This run uses the IHP SG13G2 PDK with a modified .lib file. The gates' delay, capacitance and power values were changed, so the results differ from those of the original IHP SG13G2. The other PDK files (.lef, .gds, wire RC) are unchanged.

[config.mk]
export PLATFORM = ihp-sg13g2
export DESIGN_NAME = regfile_sb
export DESIGN_NICKNAME = d
export VERILOG_FILES = /design/src/rtl/regfile_sb.sv
export SDC_FILE = /design/constraint.sdc
export NUM_CORES = 2
export LEC_CHECK = 0
export ABC_AREA = 0
export BUFFER_PORTS_ARGS = -buffer_cell sg13g2_buf_2
export CORE_MARGIN = 20
export CORE_UTILIZATION = 55
export CTS_CLUSTER_DIAMETER = 60
export DETAILED_ROUTE_END_ITERATION = 8
export GPL_ROUTABILITY_DRIVEN = 0
export LIB_FILES = /design/modified/sg13g2_stdcell_typ_1p20V_25C.lib
export PLACE_DENSITY = 0.83
export SLEW_MARGIN = 20
export SYNTH_ARGS = -nofsm -noshare
export SYNTH_HDL_FRONTEND = slang
export SYNTH_HIERARCHICAL = 1
export SYNTH_SLANG_ARGS = --single-unit
[constraint.sdc]
create_clock -name clk -period 2.1 [get_ports clk]
set_input_delay 0.42 -clock clk [delete_from_list [all_inputs] [get_ports clk]]
set_output_delay 0.42 -clock clk [all_outputs]
set_load 0.02 [all_outputs]
[src/rtl/regfile_sb.sv]
// Integer register file with NR_RD combinational read ports, one write-back port,
// x0 hardwired to zero, optional write-back forwarding and a pending-write scoreboard.

module regfile_sb_rdport #(
  parameter int D_WIDTH = 32,
  parameter int A_WIDTH = 5,
  parameter int DEPTH   = 32,
  parameter int BYPASS  = 1
) (
  input  logic [A_WIDTH-1:0]            addr,
  input  logic [DEPTH-1:0][D_WIDTH-1:0] mem,
  input  logic [DEPTH-1:0]              busy,
  input  logic                          wb_en,
  input  logic [A_WIDTH-1:0]            wb_addr,
  input  logic [D_WIDTH-1:0]            wb_data,
  output logic [D_WIDTH-1:0]            data,
  output logic                          pend
);
  logic zero, hit;

  assign zero = (addr == '0);
  // the retiring write hides the stale value and the busy flag in the same cycle
  assign hit  = (BYPASS != 0) && wb_en && (wb_addr == addr);
  assign data = zero ? '0 : (hit ? wb_data : mem[addr]);
  assign pend = !zero && busy[addr] && !hit;
endmodule

module regfile_sb #(
  parameter int D_WIDTH = 32,
  parameter int A_WIDTH = 5,
  parameter int NR_RD   = 2,
  parameter int BYPASS  = 1
) (
  input  logic                       clk,
  input  logic                       rst_n,
  input  logic [NR_RD*A_WIDTH-1:0]   rd_addr,
  output logic [NR_RD*D_WIDTH-1:0]   rd_data,
  output logic [NR_RD-1:0]           rd_busy,
  input  logic                       issue_en,
  input  logic [A_WIDTH-1:0]         issue_addr,
  input  logic                       wb_en,
  input  logic [A_WIDTH-1:0]         wb_addr,
  input  logic [D_WIDTH-1:0]         wb_data,
  input  logic [A_WIDTH-1:0]         dbg_addr,
  output logic [D_WIDTH-1:0]         dbg_data,
  output logic [(2**A_WIDTH)-1:0]    busy_vec
);
  localparam int DEPTH = 2**A_WIDTH;

  logic [DEPTH-1:0][D_WIDTH-1:0] mem;
  logic [DEPTH-1:0]              busy;

  // x0 is never written or marked, so mem[0] and busy[0] stay at their reset zero
  always_ff @(posedge clk) begin
    if (!rst_n) begin
      mem  <= '0;
      busy <= '0;
    end else begin
      if (wb_en && wb_addr != '0) begin
        mem[wb_addr]  <= wb_data;
        busy[wb_addr] <= 1'b0;
      end
      // issued after the clear so a same-register issue (newer producer) wins
      if (issue_en && issue_addr != '0)
        busy[issue_addr] <= 1'b1;
    end
  end

  for (genvar i = 0; i < NR_RD; i++) begin : g_rd
    regfile_sb_rdport #(
      .D_WIDTH(D_WIDTH), .A_WIDTH(A_WIDTH), .DEPTH(DEPTH), .BYPASS(BYPASS)
    ) u_rd (
      .addr    (rd_addr[i*A_WIDTH +: A_WIDTH]),
      .mem     (mem),
      .busy    (busy),
      .wb_en   (wb_en),
      .wb_addr (wb_addr),
      .wb_data (wb_data),
      .data    (rd_data[i*D_WIDTH +: D_WIDTH]),
      .pend    (rd_busy[i])
    );
  end

  assign dbg_data = mem[dbg_addr];
  assign busy_vec = busy;
endmodule

[ihp-sg13g2_excerpts/config.mk]
# Some lines of ihp-sg13g2/config.mk
# The design's config.mk overrides what is set with ?=.
export DONT_USE_CELLS += \
sg13g2_lgcp_1 \
sg13g2_sighold \
sg13g2_slgcp_1 \
sg13g2_dfrbp_2
export CORE_MARGIN ?= 17.5
export PLACE_DENSITY ?= 0.65
export MIN_ROUTING_LAYER    ?= Metal2
export MAX_ROUTING_LAYER    ?= Metal5
[ihp-sg13g2_excerpts/tech.lef]
# Some lines of ihp-sg13g2/lef/sg13g2_tech.lef
LAYER Metal2
  TYPE ROUTING ;
  DIRECTION VERTICAL ;
  PITCH 0.48 ;
  WIDTH 0.20 ;
END Metal2
LAYER Metal3
  TYPE ROUTING ;
  DIRECTION HORIZONTAL ;
  PITCH 0.42 ;
  WIDTH 0.20 ;
END Metal3
LAYER Metal4
  TYPE ROUTING ;
  DIRECTION VERTICAL ;
  PITCH 0.48 ;
  WIDTH 0.20 ;
END Metal4
LAYER Metal5
  TYPE ROUTING ;
  DIRECTION HORIZONTAL ;
  PITCH 0.42 ;
  WIDTH 0.20 ;
END Metal5
# Some lines of ihp-sg13g2/lef/sg13g2_stdcell.lef
SITE CoreSite
  CLASS CORE ;
  SIZE 0.48 BY 3.78 ;
END CoreSite
[ihp-sg13g2_excerpts/setRC.tcl]
# Some lines of ihp-sg13g2/setRC.tcl
# Resistance in kohm and capacitance in pF, per um of wire. Final timing uses extracted values instead.
set_layer_rc -layer Metal2 -resistance 2.53519E-03 -capacitance 1.69121E-04
set_layer_rc -layer Metal3 -resistance 1.54329E-03 -capacitance 1.82832E-04
set_layer_rc -layer Metal4 -resistance 6.31424E-04 -capacitance 1.66454E-04
set_layer_rc -layer Metal5 -resistance 6.84051E-04 -capacitance 8.57431E-05
set_wire_rc -signal -resistance 2.07259E-03 -capacitance 1.73072E-04
set_wire_rc -clock -resistance 2.48603E-03 -capacitance 1.44812E-04
[ihp-sg13g2_excerpts/modified/cells.lib]
/* Modified .lib (not the original IHP SG13G2 values) */
/* An excerpt, not the whole library; the values are the modified ones that the flow read. It holds,
   for a selection of cell families, the type with the most total area after synthesis. Some cells
   of the worst setup path after synthesis are included. Some of that path's arcs have their delay
   table, with only the index points near the path's slews and loads. Of an arc's conditions, only
   those that set its delay on the path are kept. The other tables are samples, cut to their first
   index points. Other cells, attributes and tables are omitted. */
/* /design/modified/sg13g2_stdcell_typ_1p20V_25C.lib (modified) */
library (sg13g2_stdcell_typ_1p20V_25C) {
  delay_model : table_lookup;
  capacitive_load_unit (1,pf);
  leakage_power_unit : "1pW";
  time_unit : "1ns";
  voltage_unit : "1V";
  nom_voltage : 1.2;
  power_lut_template (POWER_7x7ds1) {
    variable_1 : input_transition_time;
    variable_2 : total_output_net_capacitance;
  }
  lu_table_template (TIMING_DELAY_7x7ds1) {
    variable_1 : input_net_transition;
    variable_2 : total_output_net_capacitance;
  }
  power_lut_template (passive_POWER_7x1ds1) {
    variable_1 : input_transition_time;
  }
  cell (sg13g2_a21oi_1) {
    area : 9.072;
    cell_leakage_power : 112.187;
    pin (Y) {
      direction : "output";
      function : "!((A1*A2)+B1)";
      max_capacitance : 0.3;
    }
    pin (A1) {
      direction : "input";
      capacitance : 0.00280295;
    }
    pin (A2) {
      direction : "input";
      capacitance : 0.00283603;
    }
    pin (B1) {
      direction : "input";
      capacitance : 0.00267681;
    }
  }
  cell (sg13g2_a221oi_1) {
    area : 14.5152;
    pin (Y) {
      direction : "output";
      function : "!((A1*A2)+(B1*B2)+C1)";
      max_capacitance : 0.3;
      timing () {
        related_pin : "B1";
        timing_sense : negative_unate;
        timing_type : combinational;
        when : "(A1 * !A2 * B2 * !C1)";
        cell_rise (TIMING_DELAY_7x7ds1) {
          index_1 ("0.0186, 0.0966");
          index_2 ("0.001, 0.0234, 0.039");
          values ( \
            "0.0620331, 0.192551, 0.281962", \
            "0.0793683, 0.211868, 0.301666" \
          );
        }
      }
    }
    pin (A1) {
      direction : "input";
      capacitance : 0.00275889;
    }
    pin (A2) {
      direction : "input";
      capacitance : 0.0027923;
    }
    pin (B1) {
      direction : "input";
      capacitance : 0.00271981;
    }
    pin (B2) {
      direction : "input";
      capacitance : 0.00280915;
    }
    pin (C1) {
      direction : "input";
      capacitance : 0.00265599;
    }
  }
  cell (sg13g2_and2_1) {
    area : 9.072;
    cell_leakage_power : 161.004;
    pin (X) {
      direction : "output";
      function : "(A*B)";
      max_capacitance : 0.3;
      timing () {
        related_pin : "A";
        timing_sense : positive_unate;
        timing_type : combinational;
        cell_rise (TIMING_DELAY_7x7ds1) {
          index_1 ("0.0186, 0.0966");
          index_2 ("0.001, 0.0234");
          values ( \
            "0.0430934, 0.0878033", \
            "0.0640167, 0.109359" \
          );
        }
      }
      internal_power () {
        related_pin : "B";
        rise_power (POWER_7x7ds1) {
          index_1 ("0.0186, 0.0966, 0.174");
          index_2 ("0.001, 0.0234, 0.039");
          values ( \
            "0.0135087, 0.0142044, 0.0142085", \
            "0.0130825, 0.0137053, 0.0138718", \
            "0.0130048, 0.013524, 0.0135841" \
          );
        }
      }
    }
    pin (A) {
      direction : "input";
      capacitance : 0.00213575;
    }
    pin (B) {
      direction : "input";
      capacitance : 0.00213034;
    }
  }
  cell (sg13g2_buf_4) {
    area : 14.5152;
    pin (X) {
      direction : "output";
      function : "A";
      max_capacitance : 1.2;
      timing () {
        related_pin : "A";
        timing_sense : positive_unate;
        timing_type : combinational;
        cell_rise (TIMING_DELAY_7x7ds1) {
          index_1 ("0.0186, 0.0966");
          index_2 ("0.001, 0.0936, 0.156");
          values ( \
            "0.0503125, 0.103995, 0.135251", \
            "0.079919, 0.134441, 0.165534" \
          );
        }
      }
    }
    pin (A) {
      direction : "input";
      capacitance : 0.00296172;
    }
  }
  cell (sg13g2_buf_8) {
    area : 23.5872;
    cell_leakage_power : 852.009;
    pin (X) {
      direction : "output";
      function : "A";
      max_capacitance : 2.4;
      timing () {
        related_pin : "A";
        timing_sense : positive_unate;
        timing_type : combinational;
        cell_rise (TIMING_DELAY_7x7ds1) {
          index_1 ("0.0186, 0.0966");
          index_2 ("0.001, 0.1872");
          values ( \
            "0.039668, 0.0913848", \
            "0.0665117, 0.119063" \
          );
        }
      }
    }
    pin (A) {
      direction : "input";
      capacitance : 0.00685262;
    }
  }
  cell (sg13g2_dfrbpq_1) {
    area : 48.9888;
    cell_leakage_power : 347.151;
    pin (Q) {
      direction : "output";
      function : "IQ";
      max_capacitance : 0.3;
      timing () {
        related_pin : "CLK";
        timing_sense : non_unate;
        timing_type : rising_edge;
        cell_rise (TIMING_DELAY_7x7ds1) {
          index_1 ("0.0186, 0.0966");
          index_2 ("0.001, 0.0234");
          values ( \
            "0.0890978, 0.126287", \
            "0.110513, 0.14803" \
          );
        }
      }
    }
    pin (CLK) {
      direction : "input";
      capacitance : 0.00213265;
      internal_power () {
        rise_power (passive_POWER_7x1ds1) {
          index_1 ("0.0186, 0.0966");
          values ( \
            "0.0201052, 0.0194021" \
          );
        }
      }
    }
    pin (D) {
      direction : "input";
      capacitance : 0.00109311;
    }
    pin (RESET_B) {
      direction : "input";
      capacitance : 0.00391673;
    }
    ff (IQ,IQN) {
      clear : "RESET_B'";
      clocked_on : "CLK";
      next_state : "D";
    }
  }
  cell (sg13g2_inv_1) {
    area : 5.4432;
    cell_leakage_power : 35.9118;
    pin (Y) {
      direction : "output";
      function : "!(A)";
      max_capacitance : 0.3;
      timing () {
        related_pin : "A";
        timing_sense : negative_unate;
        timing_type : combinational;
        cell_rise (TIMING_DELAY_7x7ds1) {
          index_1 ("0.0186, 0.0966, 0.174");
          index_2 ("0.001, 0.0234, 0.039");
          values ( \
            "0.0160405, 0.0662196, 0.0999469", \
            "0.0310701, 0.0993556, 0.134427", \
            "0.0385783, 0.125603, 0.164765" \
          );
        }
      }
    }
    pin (A) {
      direction : "input";
      capacitance : 0.00194987;
    }
  }
  cell (sg13g2_mux2_1) {
    area : 18.144;
    cell_leakage_power : 238.949;
    pin (X) {
      direction : "output";
      function : "(!S*A0)+(S*A1)";
      max_capacitance : 0.3;
      internal_power () {
        related_pin : "S";
        rise_power (POWER_7x7ds1) {
          index_1 ("0.0186, 0.0966, 0.174");
          index_2 ("0.001, 0.0234");
          values ( \
            "0.0115275, 0.0120109", \
            "0.0114115, 0.0118703", \
            "0.0113719, 0.0117408" \
          );
        }
      }
    }
    pin (A0) {
      direction : "input";
      capacitance : 0.00191858;
    }
    pin (A1) {
      direction : "input";
      capacitance : 0.00199038;
    }
    pin (S) {
      direction : "input";
      capacitance : 0.00348471;
    }
  }
  cell (sg13g2_mux4_1) {
    area : 38.1024;
    pin (X) {
      direction : "output";
      function : "(A0*(!S0*!S1))+(A1*(S0*!S1))+(A2*(!S0*S1))+(A3*(S0*S1))";
      max_capacitance : 0.3;
      timing () {
        related_pin : "S0";
        timing_sense : negative_unate;
        timing_type : combinational;
        when : "(A2 * !A3 * S1)";
        cell_fall (TIMING_DELAY_7x7ds1) {
          index_1 ("0.0186, 0.0966");
          index_2 ("0.001, 0.0234");
          values ( \
            "0.20068, 0.284052", \
            "0.241461, 0.324688" \
          );
        }
      }
    }
    pin (A0) {
      direction : "input";
      capacitance : 0.00191986;
    }
    pin (A1) {
      direction : "input";
      capacitance : 0.00190422;
    }
    pin (A2) {
      direction : "input";
      capacitance : 0.00191892;
    }
    pin (A3) {
      direction : "input";
      capacitance : 0.00196154;
    }
    pin (S0) {
      direction : "input";
      capacitance : 0.00569166;
    }
    pin (S1) {
      direction : "input";
      capacitance : 0.00346245;
    }
  }
  cell (sg13g2_nand2_1) {
    area : 7.2576;
    cell_leakage_power : 100.745;
    pin (Y) {
      direction : "output";
      function : "!(A*B)";
      max_capacitance : 0.3;
    }
    pin (A) {
      direction : "input";
      capacitance : 0.00288593;
    }
    pin (B) {
      direction : "input";
      capacitance : 0.00297812;
    }
  }
  cell (sg13g2_nand4_1) {
    area : 10.8864;
    pin (Y) {
      direction : "output";
      function : "!(A*B*C*D)";
      max_capacitance : 0.3;
      timing () {
        related_pin : "A";
        timing_sense : negative_unate;
        timing_type : combinational;
        cell_fall (TIMING_DELAY_7x7ds1) {
          index_1 ("0.0186, 0.0966");
          index_2 ("0.001, 0.0234");
          values ( \
            "0.0382853, 0.158261", \
            "0.0558001, 0.180566" \
          );
        }
      }
    }
    pin (A) {
      direction : "input";
      capacitance : 0.00287103;
    }
    pin (B) {
      direction : "input";
      capacitance : 0.00301034;
    }
    pin (C) {
      direction : "input";
      capacitance : 0.00302907;
    }
    pin (D) {
      direction : "input";
      capacitance : 0.00299934;
    }
  }
  cell (sg13g2_nor2_1) {
    area : 7.2576;
    cell_leakage_power : 47.2664;
    pin (Y) {
      direction : "output";
      function : "!(A+B)";
      max_capacitance : 0.3;
      timing () {
        related_pin : "A";
        timing_sense : negative_unate;
        timing_type : combinational;
        cell_rise (TIMING_DELAY_7x7ds1) {
          index_1 ("0.0186, 0.0966");
          index_2 ("0.001, 0.0234, 0.039");
          values ( \
            "0.0419479, 0.172917, 0.262696", \
            "0.0656106, 0.20404, 0.294121" \
          );
        }
      }
    }
    pin (A) {
      direction : "input";
      capacitance : 0.0026758;
    }
    pin (B) {
      direction : "input";
      capacitance : 0.00256877;
    }
  }
  cell (sg13g2_o21ai_1) {
    area : 9.072;
    cell_leakage_power : 83.5824;
    pin (Y) {
      direction : "output";
      function : "!((A1+A2)*B1)";
      max_capacitance : 0.3;
      timing () {
        related_pin : "A1";
        timing_sense : negative_unate;
        timing_type : combinational;
        cell_rise (TIMING_DELAY_7x7ds1) {
          index_1 ("0.0186, 0.0966, 0.174");
          index_2 ("0.001, 0.0234, 0.039");
          values ( \
            "0.0608258, 0.203501, 0.301195", \
            "0.086767, 0.232989, 0.330942", \
            "0.103634, 0.258226, 0.356537" \
          );
        }
      }
    }
    pin (A1) {
      direction : "input";
      capacitance : 0.0028321;
    }
    pin (A2) {
      direction : "input";
      capacitance : 0.0028061;
    }
    pin (B1) {
      direction : "input";
      capacitance : 0.00269609;
    }
  }
  cell (sg13g2_or2_1) {
    area : 9.072;
    cell_leakage_power : 126.385;
    pin (X) {
      direction : "output";
      function : "(A+B)";
      max_capacitance : 0.3;
      timing () {
        related_pin : "A";
        timing_sense : positive_unate;
        timing_type : combinational;
        cell_rise (TIMING_DELAY_7x7ds1) {
          index_1 ("0.0186, 0.0966");
          index_2 ("0.001, 0.0234");
          values ( \
            "0.0349474, 0.0758514", \
            "0.0579888, 0.0992174" \
          );
        }
      }
    }
    pin (A) {
      direction : "input";
      capacitance : 0.0025675;
    }
    pin (B) {
      direction : "input";
      capacitance : 0.002389;
    }
  }
  cell (sg13g2_tiehi) {
    area : 7.2576;
    cell_leakage_power : 42.9689;
    pin (L_HI) {
      direction : "output";
      function : "1";
    }
  }
  cell (sg13g2_xor2_1) {
    area : 14.5152;
    cell_leakage_power : 112.738;
    pin (X) {
      direction : "output";
      function : "(A^B)";
      max_capacitance : 0.3;
      timing () {
        related_pin : "A";
        timing_sense : non_unate;
        timing_type : combinational;
        cell_rise (TIMING_DELAY_7x7ds1) {
          index_1 ("0.0186, 0.0966");
          index_2 ("0.001, 0.0234, 0.039");
          values ( \
            "0.0346485, 0.112494, 0.165809", \
            "0.0515304, 0.132023, 0.185512" \
          );
        }
      }
    }
    pin (A) {
      direction : "input";
      capacitance : 0.00465367;
    }
    pin (B) {
      direction : "input";
      capacitance : 0.00415984;
    }
  }
}
(results with the modified .lib)
==> After elaboration in Yosys (flattened, before gate mapping) <==
Cells that the tools add are included.
{ "word_totals": {"ff_bits": 1056} }
{ "classes": {"bitwise": 3, "n_eq_ne": 2, "mux": 24, "reduce_logical": 18, "n_lt_le_gt_ge": 7} }
{ "op_table": {"columns": ["op", "n"], "rows": [
  ["$bwmux W1024", 1],
  ["$bmux W32 S5", 3],
  ["$mux W32", 11],
  ["$demux W32 S5", 1],
  ["$and A32 B32 Y32", 1],
  ["$not A32 Y32", 1],
  ["$or A32 B32 Y32", 1],
  ["$lt A5 B6 Y1 const B", 5],
  ["$bmux W1 S5", 2],
  ["$demux W1 S5", 2],
  ["$eq A5 B5 Y1", 2],
  ["$ge A5 B1 Y1 const B", 2],
  ["$logic_and A1 B1 Y1", 10],
  ["$logic_not A5 Y1", 2],
  ["$reduce_bool A5 Y1", 2],
  ["$logic_not A1 Y1", 4],
  ["$mux W1", 4]
]} }

==> Depth between registers and ports, before layout <==
{ "depth": {"depth_word": 10, "depth_mapped": 10} }

==> Cells and area by module <==
Netlist, hierarchy kept.
{ "modules_own_cells": {"columns": ["module", "n_inst", "area_per_inst_um2", "seq_area_each_um2", "cells_per_inst"], "rows": [
  ["regfile_sb", 1, 97981.3, 50115.5, 4583],
  ["regfile_sb_rdport", 2, 18093.2, 0.0, 1156]
]} }

==> Least setup slack after synthesis <==
Ideal clock, no wire load.
{ "synth_timing": {"path_kind": "input -> output", "startpoint": "in dbg_addr[0]", "endpoint": "out dbg_data[2]", "required_time_ns": 1.680, "stages": 7, "arrival_ns": 1.116, "path_buffers": 4, "setup_slack_ns": 0.564, "cell_sequence": "buf_8 buf_8 buf_8 buf_4 mux4_1 a221oi_1 nand4_1"} }
{ "synth_between": {"elab_chain_len": 2} }
{ "synth_rtl": {"columns": ["element", "line", "text"], "rows": [
  ["start, declared", "44", "input logic [A_WIDTH-1:0] dbg_addr,"],
  ["$bmux W32 S5", "84", "assign dbg_data = mem[dbg_addr];"],
  ["$mux W32 (implied by the code)", "84", null],
  ["end, declared", "45", "output logic [D_WIDTH-1:0] dbg_data,"]
]} }
No other way between the ends. The select of a mux whose other input is x is not followed.

==> Worst setup path in the final report <==
{ "layout_timing": {"startpoint": "in rd_addr[3]", "endpoint": "out rd_data[9]"} }
{ "layout_between": {"elab_chain_len": 4, "word_cells_on_any_way": 7} }
{ "layout_rtl": {"columns": ["element", "line", "text"], "rows": [
  ["start, declared", "36", "input logic [NR_RD*A_WIDTH-1:0] rd_addr,"],
  ["$bmux W32 S5 / $eq A5 B5 Y1 (equally long branches)", "24, 23", null],
  ["$mux W32 (implied by the code) / $logic_and A1 B1 Y1 (equally long branches)", "24, 23", null],
  ["$mux W32", "24", "assign data = zero ? '0 : (hit ? wb_data : mem[addr]);"],
  ["$mux W32 (*)", "24", null],
  ["end, declared", "37", "output logic [NR_RD*D_WIDTH-1:0] rd_data,"]
]} }
Every way passes the cells marked *; elsewhere a longest branch is shown, timed or not. The select of a mux whose other input is x is not followed.

==> Cells and area after synthesis, for the excerpt's cell types <==
{ "synth_cells_by_type": {"columns": ["cell", "n", "total_area_um2"], "rows": [
  ["dfrbpq_1", 1023, 50115.5],
  ["mux2_1", 1223, 22190.1],
  ["mux4_1", 488, 18594.0],
  ["and2_1", 925, 8391.6],
  ["nand2_1", 634, 4601.3],
  ["buf_8", 191, 4505.2],
  ["buf_4", 148, 2148.2],
  ["a21oi_1", 217, 1968.6],
  ["a221oi_1", 136, 1974.1],
  ["o21ai_1", 150, 1360.8],
  ["nand4_1", 102, 1110.4],
  ["nor2_1", 96, 696.7],
  ["or2_1", 47, 426.4],
  ["inv_1", 29, 157.9],
  ["xor2_1", 8, 116.1],
  ["tiehi", 1, 7.3],
  ["types not in the excerpt (23)", 1477, 15803.5],
  ["total", 6895, 134167.7]
]} }

==> Cell delays on the worst setup path before layout <==
Ideal clock, no wire load.
{ "synth_path_start": {"path_kind": "input -> output", "input_arrival_ns": 0.4200} }
{ "synth_arcs": {"columns": ["cell", "pins", "edges", "in_slew_ns", "fanout", "load_cap_pF", "arc_delay_ns"], "rows": [
  ["buf_8", "A -> X", "rise -> rise", 0.0000, 6, 0.0277, 0.0406],
  ["buf_8", "A -> X", "rise -> rise", 0.0188, 9, 0.0485, 0.0529],
  ["buf_8", "A -> X", "rise -> rise", 0.0265, 10, 0.0382, 0.0527],
  ["buf_4", "A -> X", "rise -> rise", 0.0232, 10, 0.0670, 0.0904],
  ["mux4_1", "S0 -> X", "rise -> fall", 0.0581, 1, 0.0027, 0.2278],
  ["a221oi_1", "B1 -> Y", "fall -> rise", 0.0388, 1, 0.0029, 0.0777],
  ["nand4_1", "A -> Y", "rise -> fall", 0.0691, 1, 0.0200, 0.1540]
]} }
{ "synth_capture": {"arrival_ns": 1.1161, "required_time_ns": 1.6800, "setup_slack_ns": 0.5639} }

(results with the modified .lib)
==> results_dict.tcl <==
set metrics [dict create \
    reg2reg_to "mem[280]" \
    wire_per_inst_microns 46.4 \
    antenna_found_initial 0 \
    portBuffers 189 \
    reg2reg_slack_ns 1.69 \
    cts_sinks 1023 \
    r2r_start "mem[280]" \
    cp.depth 8 \
    cts-root-buf "buf_16" \
    yosys_warnings 5 \
    netlist_area_sq_um 134000 \
    hold_viol 0 \
    hold_depth 2 \
    required_ns 1.68 \
    peakVddDrop_mv 11.8 \
    reg2reg_depth 2 \
    drv_fanout 1 \
    grt_overflow 0 \
    timing.critical_path.mode_cell "buf_2" \
    p_leak_uw 5.34 \
    grt_pass1_wl_mm 573 \
    cts_hold_buf 0 \
    die_y_microns 534 \
    path_clk_slew_ns 0.02 \
    slew_headroom_pct 69.3 \
    cpLargestDelayFamily "buffers and inverters" \
    htreeDepth 5 \
    vias 67600 \
    seq_area_frac_synth_pct 37.4 \
    nFillCells 10900 \
    crit_arrival_ns 1.72 \
    nWellTaps 0 \
    p_sw_share_pct 10.7 \
    fmax_mhz 466 \
    endpoint_kind "primary output" \
    setup_viol 4 \
    n_antenna_cell 0 \
    cp_slowest_stage_delay_ns 0.36 \
    hp-start "mem[744]" \
    core_area_sq_um 241000 \
    clock_latency_ns 0.28 \
    start_util_pct 55.8 \
    violations "max-fanout violations, negative setup slack" \
    status "finished with violations" \
    ios 191 \
    grt_max_degree 17 \
    synthDistinctLibCells 39 \
    ys.flop_type "dfrbpq_1" \
    final_net_count 8963 \
    clock_path_buffers 4 \
    totalWireLength_mm 416 \
    remaining_drc_errors 0 \
    fin_cells 8972 \
    dpl.cell_count 8701 \
    power_frac_comb_pct 6.6 \
    ant_nets 0 \
    synth_area_per_cell_sq_um 19.5 \
    startpoint_type "input pin" \
    clkPwrFrac_pct 34.9 \
    rsz0062_at_grt "true" \
    path_cells "buf_2 -> buf_1 -> buf_1 -> nand4_1 -> a221oi_1 -> buf_2 -> a21o_1 -> buf_2" \
    dr.pass1.iters 5 \
    layout_commonest_cell "mux2_1" \
    whs_endpoint "mem[744]" \
    startpoint "rd_addr[3]" \
    first_global_vias 62400 \
    cts_tree "done" \
    rows 129 \
    hold_class "flip-flop to flip-flop" \
    multi_input_area_sq_um 71900 \
    register_area_sq_um 50100 \
    fin_crit_sh_pct 102 \
    die_x_microns 534 \
    power.internal_uw 74200 \
    syn2layout_area_growth_pct 14.3 \
    cts_buffers 198 \
    critPathBufInv 5 \
    drv_slew 0 \
    grt_usage_pct 18.0 \
    metal2_length_mm 166 \
    fin_crit_ns 2.14 \
    worst_pin_slew_ns 0.769 \
    cp_max_fo 7 \
    powerDensity_nw_per_um2 542 \
    total_power_uw 83100 \
    crit_type "input pin to primary output" \
    drive_gt1_share_pct 10.2 \
    setup_ws_ns -0.0442 \
    die_area_sq_um 285000 \
    syn-instance-count 6895 \
    wl_metal3_mm 179 \
    ys_seq_elements 1023 \
    fin_hold_ws_ns 0.179 \
    finalClockSkew_ns 0 \
    route.metal4.wl_mm 61.0 \
    hpwl_mm 316 \
    detail_route.vias_per_cell 7.53 \
    layout_common_cells "mux2_1 (1223), dfrbpq_1 (1023), tiehi (1023)" \
    maxCapViolations 0 \
    power_frac_seq_pct 58.5 \
    drtIter0Drc 7825 \
    cp_slowest_cell "a221oi_1" \
    power_switching_uw 8880 \
]
## tightest hold or removal path, delay by kind of cell, from the launching register on
family,cells,cell delay [ns]
AOI/OAI and AO/OA,1,0.03
and+or+nand+nor,1,0.02
DFF,1,0.11
## logic make-up (layout without fill, tap and decap cells)
group / count (synthesis) / in the layout / share of synthesized area (%)
other: 2 / 1090 / 0.0108
flip-flops: 1023 / 1023 / 37.4
buffers and inverters: 858 / 1847 / 9.19
multiplexers: 1711 / 1711 / 30.4
XOR/XNOR: 10 / 10 / 0.108
AO/OA/AOI/OAI: 664 / 664 / 5.35
AND/OR/NAND/NOR: 2627 / 2627 / 17.6
## worst max path at each step
stage	to	slack, ns
floorplan	dbg_data[2]	0.56
global placement	rd_data[9]	-0.26
detailed placement	rd_data[9]	-0.27
CTS	rd_data[9]	-0.05
global route	rd_data[31]	-0.03
finish	rd_data[9]	-0.04
## stage by stage
step                      util (%)  worst slack [ns]  cell area [sq um]  TNS [ns]
after floorplan                  -             0.564             142000         0
after global placement        59.1            -0.260             142000     -1.07
after detailed placement      59.1            -0.266             142000     -1.48
after CTS                     63.6           -0.0476             153000   -0.0476
after global routing          63.7           -0.0331             153000   -0.0782
final                         63.7           -0.0442             153000   -0.0791
## Yosys cell counts (all sizes together) (102+ instances only)
cell | n | share of area (%)
a21oi | 217 | 1.5
a221oi | 136 | 1.5
and2 | 925 | 6.3
buf | 828 | 9.1
dfrbpq | 1023 | 37
mux2 | 1223 | 17
mux4 | 488 | 14
nand2 | 641 | 3.5
nand2b | 332 | 2.3
nand3 | 202 | 1.4
nand4 | 102 | 0.83
nor2 | 102 | 0.57
o21ai | 150 | 1.0
## power groups by stage
stage	sequential, uW	clock (uW)	combinational, uW
2_1_floorplan	48800	0	3920
3_3_place_gp	48900	0	5060
3_5_place_dp	48900	0	5140
4_1_cts	48600	28800	5200
5_1_grt	48600	29600	5600
6_report	48600	29000	5440
## state kept, by name, indices dropped and copies added, names as in the netlist
signal and flops:
busy_vec 31, mem 992
## area by class of cell
class / count / area share, %
Sequential cell: 1023 / 32.7
Multi-Input combinational cell: 5012 / 46.9
Tie cell: 1090 / 5.16
Inverter: 30 / 0.111
Clock buffer: 251 / 6.85
Timing Repair Buffer: 1547 / 8.22
Clock inverter: 19 / 0.102
## timing repair
action | CTS | global route
setup endpoints to repair | 39 | 32
setup buffers | 1 | 0
gates resized for setup | 57 | 51
pin swaps | 5 | 13
## layer usage
metal,global-route usage [%],part of all wire (%),vias up
Metal5,0.866,2.2,-
Metal4,4.74,15,583
Metal3,28.3,43,6473
Metal2,39.6,40,31400
Metal1,-,-,29100
Note: power is estimated with default switching activity, not from simulation.
